$ cat config.mk
export PLATFORM = asap7
export DESIGN_NAME = mod_exp_ctrl
export DESIGN_NICKNAME = d
export VERILOG_FILES = /design/src/rtl/rsa_pkg.sv /design/src/rtl/mont_mul_if.sv /design/src/rtl/mod_exp_ctrl.sv
export SDC_FILE = /design/constraint.sdc
export NUM_CORES = 1
export LEC_CHECK = 0
export BUFFER_PORTS_ARGS = -buffer_cell BUFx2_ASAP7_75t_R
export CAP_MARGIN = 20
export CORE_AREA = 1 1 38.9 39.1
export CORNER = BC
export CTS_CLUSTER_DIAMETER = 10
export DETAILED_ROUTE_END_ITERATION = 16
export DIE_AREA = 0 0 39.9 40.1
export HOLD_SLACK_MARGIN = 12.0
export PLACE_DENSITY_LB_ADDON = 0.2
export SLEW_MARGIN = 0
export SYNTH_ARGS = -nofsm -noshare
export SYNTH_HDL_FRONTEND = slang
export SYNTH_SLANG_ARGS = --single-unit
$ cat constraint.sdc
# times in ps, capacitances in fF
create_clock -name clk -period 515 [get_ports clk]
set_clock_uncertainty 20 [all_clocks]
set_input_delay 25.75 -clock clk [delete_from_list [all_inputs] [get_ports clk]]
set_output_delay 25.75 -clock clk [all_outputs]
set_load 2 [all_outputs]
$ cat src/rtl/rsa_pkg.sv
// Shared constants and state encodings for the RSA modular-exponentiation datapath.
// The Montgomery multiplier takes its modulus from here as well, so both sides agree on M.
package rsa_pkg;

    localparam int K    = 192;
    localparam int LOGK = 8;

    localparam logic [K-1:0] M  = 192'hfffffffffffffffffffffffffffffffeffffffffffffffff;
    localparam logic [K-1:0] R2 = 192'h000000000000000100000000000000020000000000000001;

    typedef enum logic [2:0] {
        IDLE,
        CONV_X,
        CONV_ONE,
        SQUARE,
        MULT,
        CONV_OUT,
        FINISH
    } main_state_e;

    typedef enum logic [1:0] {
        H_PREP,
        H_REQ,
        H_WAIT
    } hs_state_e;

endpackage

$ cat src/rtl/mont_mul_if.sv
// Initiator side of the start/done level handshake to the shared Montgomery multiplier.
// One multiplication per req-qualified pass through H_PREP -> H_REQ -> H_WAIT; ack marks the capture edge.
module mont_mul_if #(
    parameter int K = rsa_pkg::K
) (
    input  logic         clk,
    input  logic         reset,
    input  logic         req,
    input  logic [K-1:0] x,
    input  logic [K-1:0] y,
    output logic         ack,
    output logic [K-1:0] z,
    output logic [K-1:0] mul_x,
    output logic [K-1:0] mul_y,
    output logic         mul_start,
    input  logic         mul_done,
    input  logic [K-1:0] mul_z
);

    import rsa_pkg::*;

    hs_state_e hs_q, hs_d;
    logic      mul_start_q, mul_start_d;

    // H_PREP doubles as the resting state; req holds it back until the schedule has an operation.
    always_comb begin
        hs_d        = hs_q;
        mul_start_d = 1'b0;
        unique case (hs_q)
            H_PREP: begin
                if (req && mul_done) begin
                    hs_d        = H_REQ;
                    mul_start_d = 1'b1;
                end
            end
            H_REQ: begin
                if (mul_done) begin
                    mul_start_d = 1'b1;
                end else begin
                    hs_d = H_WAIT;
                end
            end
            H_WAIT: begin
                if (mul_done) begin
                    hs_d = H_PREP;
                end
            end
            default: hs_d = H_PREP;
        endcase
    end

    always_ff @(posedge clk) begin
        if (reset) begin
            hs_q        <= H_PREP;
            mul_start_q <= 1'b0;
        end else begin
            hs_q        <= hs_d;
            mul_start_q <= mul_start_d;
        end
    end

    // Operands come from the schedule's registers, selected by its registered state.
    assign mul_x     = x;
    assign mul_y     = y;
    assign mul_start = mul_start_q;
    assign ack       = (hs_q == H_WAIT) && mul_done;
    assign z         = mul_z;

endmodule

$ cat src/rtl/mod_exp_ctrl.sv
// Left-to-right square-and-multiply sequencer computing base^exponent mod M through
// the shared Montgomery multiplier, including conversion into and out of the Montgomery domain.
module mod_exp_ctrl #(
    parameter int           K    = rsa_pkg::K,
    parameter int           LOGK = rsa_pkg::LOGK,
    parameter logic [K-1:0] M    = rsa_pkg::M,
    parameter logic [K-1:0] R2   = rsa_pkg::R2
) (
    input  logic         clk,
    input  logic         reset,
    input  logic         start,
    input  logic [K-1:0] base,
    input  logic [K-1:0] exponent,
    output logic         busy,
    output logic         done,
    output logic [K-1:0] result,
    output logic [K-1:0] mul_x,
    output logic [K-1:0] mul_y,
    output logic         mul_start,
    input  logic         mul_done,
    input  logic [K-1:0] mul_z
);

    import rsa_pkg::*;

    localparam logic [K-1:0] ONE = K'(1);

    if (M[0] == 1'b0) begin : g_even_modulus
        $error("mod_exp_ctrl: Montgomery reduction needs an odd modulus M");
    end

    main_state_e     state_q, state_d;
    logic [K-1:0]    xm_q, xm_d;
    logic [K-1:0]    acc_q, acc_d;
    logic [K-1:0]    exp_q, exp_d;
    logic [LOGK-1:0] idx_q, idx_d;
    logic [K-1:0]    result_q, result_d;
    logic            busy_q, busy_d;
    logic            done_q, done_d;

    logic [K-1:0]    op_x, op_y;
    logic            mm_ack;
    logic [K-1:0]    mm_z;
    logic            last_bit;
    main_state_e     step_state;
    logic [LOGK-1:0] step_idx;

    // Index step shared by SQUARE (bit clear) and MULT: idx never wraps below zero.
    assign last_bit   = (idx_q == '0);
    assign step_state = last_bit ? CONV_OUT : SQUARE;
    assign step_idx   = last_bit ? idx_q : idx_q - LOGK'(1);

    // xm holds the raw base until CONV_X replaces it with its Montgomery form.
    always_comb begin
        state_d  = state_q;
        xm_d     = xm_q;
        acc_d    = acc_q;
        exp_d    = exp_q;
        idx_d    = idx_q;
        result_d = result_q;
        busy_d   = busy_q;
        done_d   = 1'b0;
        op_x     = '0;
        op_y     = '0;
        unique case (state_q)
            IDLE: begin
                if (start) begin
                    state_d = CONV_X;
                    xm_d    = base;
                    exp_d   = exponent;
                    idx_d   = LOGK'(K - 1);
                    busy_d  = 1'b1;
                end
            end
            CONV_X: begin
                op_x = xm_q;
                op_y = R2;
                if (mm_ack) begin
                    xm_d    = mm_z;
                    state_d = CONV_ONE;
                end
            end
            CONV_ONE: begin
                op_x = ONE;
                op_y = R2;
                if (mm_ack) begin
                    acc_d   = mm_z;
                    state_d = SQUARE;
                end
            end
            SQUARE: begin
                op_x = acc_q;
                op_y = acc_q;
                if (mm_ack) begin
                    acc_d = mm_z;
                    if (exp_q[idx_q]) begin
                        state_d = MULT;
                    end else begin
                        state_d = step_state;
                        idx_d   = step_idx;
                    end
                end
            end
            MULT: begin
                op_x = acc_q;
                op_y = xm_q;
                if (mm_ack) begin
                    acc_d   = mm_z;
                    state_d = step_state;
                    idx_d   = step_idx;
                end
            end
            CONV_OUT: begin
                op_x = acc_q;
                op_y = ONE;
                if (mm_ack) begin
                    acc_d    = mm_z;
                    result_d = mm_z;
                    busy_d   = 1'b0;
                    done_d   = 1'b1;
                    state_d  = FINISH;
                end
            end
            FINISH: begin
                state_d = IDLE;
            end
            default: begin
                state_d = IDLE;
                busy_d  = 1'b0;
            end
        endcase
    end

    always_ff @(posedge clk) begin
        if (reset) begin
            state_q  <= IDLE;
            busy_q   <= 1'b0;
            done_q   <= 1'b0;
            result_q <= '0;
        end else begin
            state_q  <= state_d;
            busy_q   <= busy_d;
            done_q   <= done_d;
            result_q <= result_d;
        end
        xm_q  <= xm_d;
        acc_q <= acc_d;
        exp_q <= exp_d;
        idx_q <= idx_d;
    end

    // busy is high exactly while a multiplication-issuing state is active.
    mont_mul_if #(
        .K(K)
    ) u_mont_mul_if (
        .clk       (clk),
        .reset     (reset),
        .req       (busy_q),
        .x         (op_x),
        .y         (op_y),
        .ack       (mm_ack),
        .z         (mm_z),
        .mul_x     (mul_x),
        .mul_y     (mul_y),
        .mul_start (mul_start),
        .mul_done  (mul_done),
        .mul_z     (mul_z)
    );

    assign busy   = busy_q;
    assign done   = done_q;
    assign result = result_q;

endmodule

==> summary.txt <==
Run status
  • Status: complete, but fails checks
  • Failing checks: hold timing, slew limit

Worst setup path
  • Setup crit end kind: primary output
  • Worst EP required: approximately 470 ps
  • Setup CP Type: flop to primary output
  • Reg2Reg Depth: 7
  • Startpoint Class: flop
  • CP cell instances: INVx1, OR3x4, BUFx6f, OAI22x1, BUFx2
  • CP max FO: 72
  • CP peak stage delay: 68 ps
  • Crit-path slowest cell: OR3x4
  • WP data arrival: 453 ps

Floorplanning
  • Die H: 40.1 um
  • Die area: about 1600 um2
  • Io pins: 1159
  • # rows: 140
  • Initial core utilization: 37.5%
  • Core Area: ~1400 um2
  • Die W: 39.9 um

Power and ir drop
  • Flop pwr share: 34.0%
  • Maximum VDD drop: 7700 uV
  • Cell Pwr Density: 17500 nW/um2
  • Int Pwr: about 9 mW
  • P_sw: roughly 5.4 mW
  • Gate power share: 52.3%
  • Clock power frac: 13.6%
  • Sw frac: 37.9%
  • Leakage: 489 nW
  • Total power: around 14 mW

Worst hold path
  • Worst min path class: input port to flop
  • Worst Hold Path Cells: 3

Global route
  • Pin count of the biggest net entering global routing: a little under 90
  • Gr ovfl total: 0
  • GR Util All Layers: about 15%
  • First-pass GRT wire length: 29.0 mm
  • Vias in the first global route: 43100

Logic synthesis
  • Area fraction of the dominant cell type after synthesis: about 43%
  • Synth warn: 1
  • #FFs+latches synth: 784
  • Post-synthesis sequential area ratio: 42.6%
  • Post-synth cell types: 38
  • Mapped cell area: 537 um2
  • Synth area leader: DFFHQNx1
  • Synth Instances: approximately 4000
  • Async S/R FF share, synth: 0%
  • Area contributors post-synth: DFFHQNx1, AO21x1, OAI22x1
  • Syn Area/Cell: 0.133 um2
  • Post-Syn Nets: 4618
  • Main synth FF type: DFFHQNx1

Final layout
  • Most common cell after layout, fill and taps aside: BUFx2
  • Filler cells: 7364
  • Share of layout cells above drive strength 1: 57.1%
  • Syn-to-layout area delta: 50.7%
  • Non-Filler Instances: 7701
  • Ant. Diodes: 0
  • Most frequent cells in the layout: BUFx2, DFFHQNx1, AO21x1, NAND2x1, NOR2x1
  • Nets@finish: 7897

Clock network
  • Clock Tree Root: BUFx8
  • Total CTS buffers: 47
  • Clock tree sinks: 784
  • Post-CTS setup buffers: 0
  • Clk pin slew, worst setup/hold paths: 15 ps
  • CTS tree: built
  • H-tree depth: 2
  • Worst skew pair latency: between 80 and 90 ps
  • Max Buffers Root-to-Sink: 3

Detailed routing
  • Drt drc: 0
  • Post-Route WL: 22.0 mm
  • Wire per inst: between 2 and 3 um
  • DR iter-0 viols: 1218
  • Post-route ant nets: 0
  • DRT Pass-1 Iters: 6
  • Via count: 56400
  • Vias per cell: 7.32

STA
  • Fmax: approximately 2000 MHz
  • Final setup TNS: 0 ps
  • Final setup margin: between 15 and 20 ps
  • Post-route clock period utilization: 96.8%
  • Relative slew slack: -5.89%
  • Final Hold Viols: 400
  • Fin. max-slew vios: 42
  • Period minus WS final: 499 ps
  • RSZ-0062 raised after global routing: no
  • Final hold slack: -40.7 ps
  • Setup violators final: 0
  • Slew @ Worst Pin: 339 ps

Placement
  • Placed cell count: 5261
  • Port Buffers: 1158
  • Gp weighted congestion: 0.612
  • Final HPWL DP: about 15 mm
  • Pre-CTS setup slack: 120 ps

Run
  • Max cap viols: 0
## worst paths after layout
| kind | startpoint | end | slack (ps) |
|---|---|---|---|
| min reg2reg | u_mont_mul_if.hs_q[1] | u_mont_mul_if.mul_start | 33 |
| min | base[180] | xm_q[180] | -41 |
| max reg2reg | state_q[2] | xm_q[50] | 79 |
| max | state_q[2] | mul_x[144] | 16 |
## metal layers
metal / wire length [um] / GRT usage [%] / part of all wire [%]
M2: 7530 / 33.3 / 34
M3: 10000 / 28.0 / 46
M4: 3490 / 8.01 / 16
M5: 842 / 3.36 / 3.8
M6: 109 / 0.633 / 0.50
M7: 0 / 0 / 0
## cell usage after synthesis (2+ instances only)
| cell | instances |
|---|---|
| BUFx2 | 375 |
| BUFx6f | 5 |
| AND3x1 | 239 |
| OAI21x1 | 5 |
| AOI21x1 | 5 |
| AND4x1 | 11 |
| OR4x1 | 8 |
| AO31x2 | 12 |
| INVx2 | 2 |
| OA211x2 | 204 |
| NAND2x1 | 401 |
| OR2x2 | 11 |
| AO221x1 | 48 |
| AND2x2 | 55 |
| OAI22x1 | 383 |
| NOR2x1 | 388 |
| AO32x1 | 3 |
| DFFHQNx1 | 784 |
| OR3x1 | 12 |
| AO21x1 | 651 |
| AO211x2 | 2 |
| BUFx3 | 4 |
| OA21x2 | 200 |
| INVx1 | 211 |
| AO22x1 | 6 |
## state kept, by name, summed over array words and instances, names as in the netlist
name / flops
done: 1
result: 192
exp_q: 192
xm_q: 192
state_q: 3
busy: 1
u_mont_mul_if.mul_start: 1
u_mont_mul_if.hs_q: 2
acc_q: 192
idx_q: 8
## logic make-up after synthesis
group                     Yosys count  share of synthesized area (%)
DFF                               784                           42.6
xor gates and xnor gates            1                         0.0299
and+or+nand+nor                  1128                           18.5
buffers and inverters             599                           7.07
AOI/OAI and AO/OA                1526                           31.8
## final cells by class
type	instances	area, um2	share of cell area (%)
Clock buffer	68	18.1	2.24
Timing Repair Buffer	3615	268	33.2
Multi-Input combinational cell	2655	271	33.5
Clock inverter	14	3.16	0.391
Inverter	214	9.45	1.17
Sequential cell	784	229	28.3
Tap cell	351	10.2	1.27
## power groups by stage
stage	registers, mW	clock network (mW)	logic [mW]
after CTS	4.80	1.93	6.32
after floorplan	4.74	0	4.33
after detailed placement	4.87	0	5.66
after global placement	4.87	0	5.63
final	4.81	1.93	7.40
after global routing	4.85	1.99	7.62
## per-stage QoR
step,instance area [um2],hold WS (ps),util [%]
after CTS,714,-62.8,49.9
after floorplan,537,2.15,-
after global placement,614,21.1,42.9
after detailed placement,615,21.2,43.0
final,808,-40.7,56.5
after global routing,808,-44.9,56.5
## critical path, delay by kind of cell (launching register included)
| family | cells | cell delay (ps) |
|---|---|---|
| flip-flops | 1 | 62 |
| buffers and inverters | 3 | 89 |
| AO/OA/AOI/OAI | 1 | 46 |
| AND/OR/NAND/NOR | 1 | 68 |
## what timing repair did
item                       in CTS  in global routing
setup endpoints to repair       0                  0
hold buffers                 1071               1285
resized for setup               0                  0
hold endpoints to repair      781                720
Note: power is estimated with default switching activity, not from simulation.
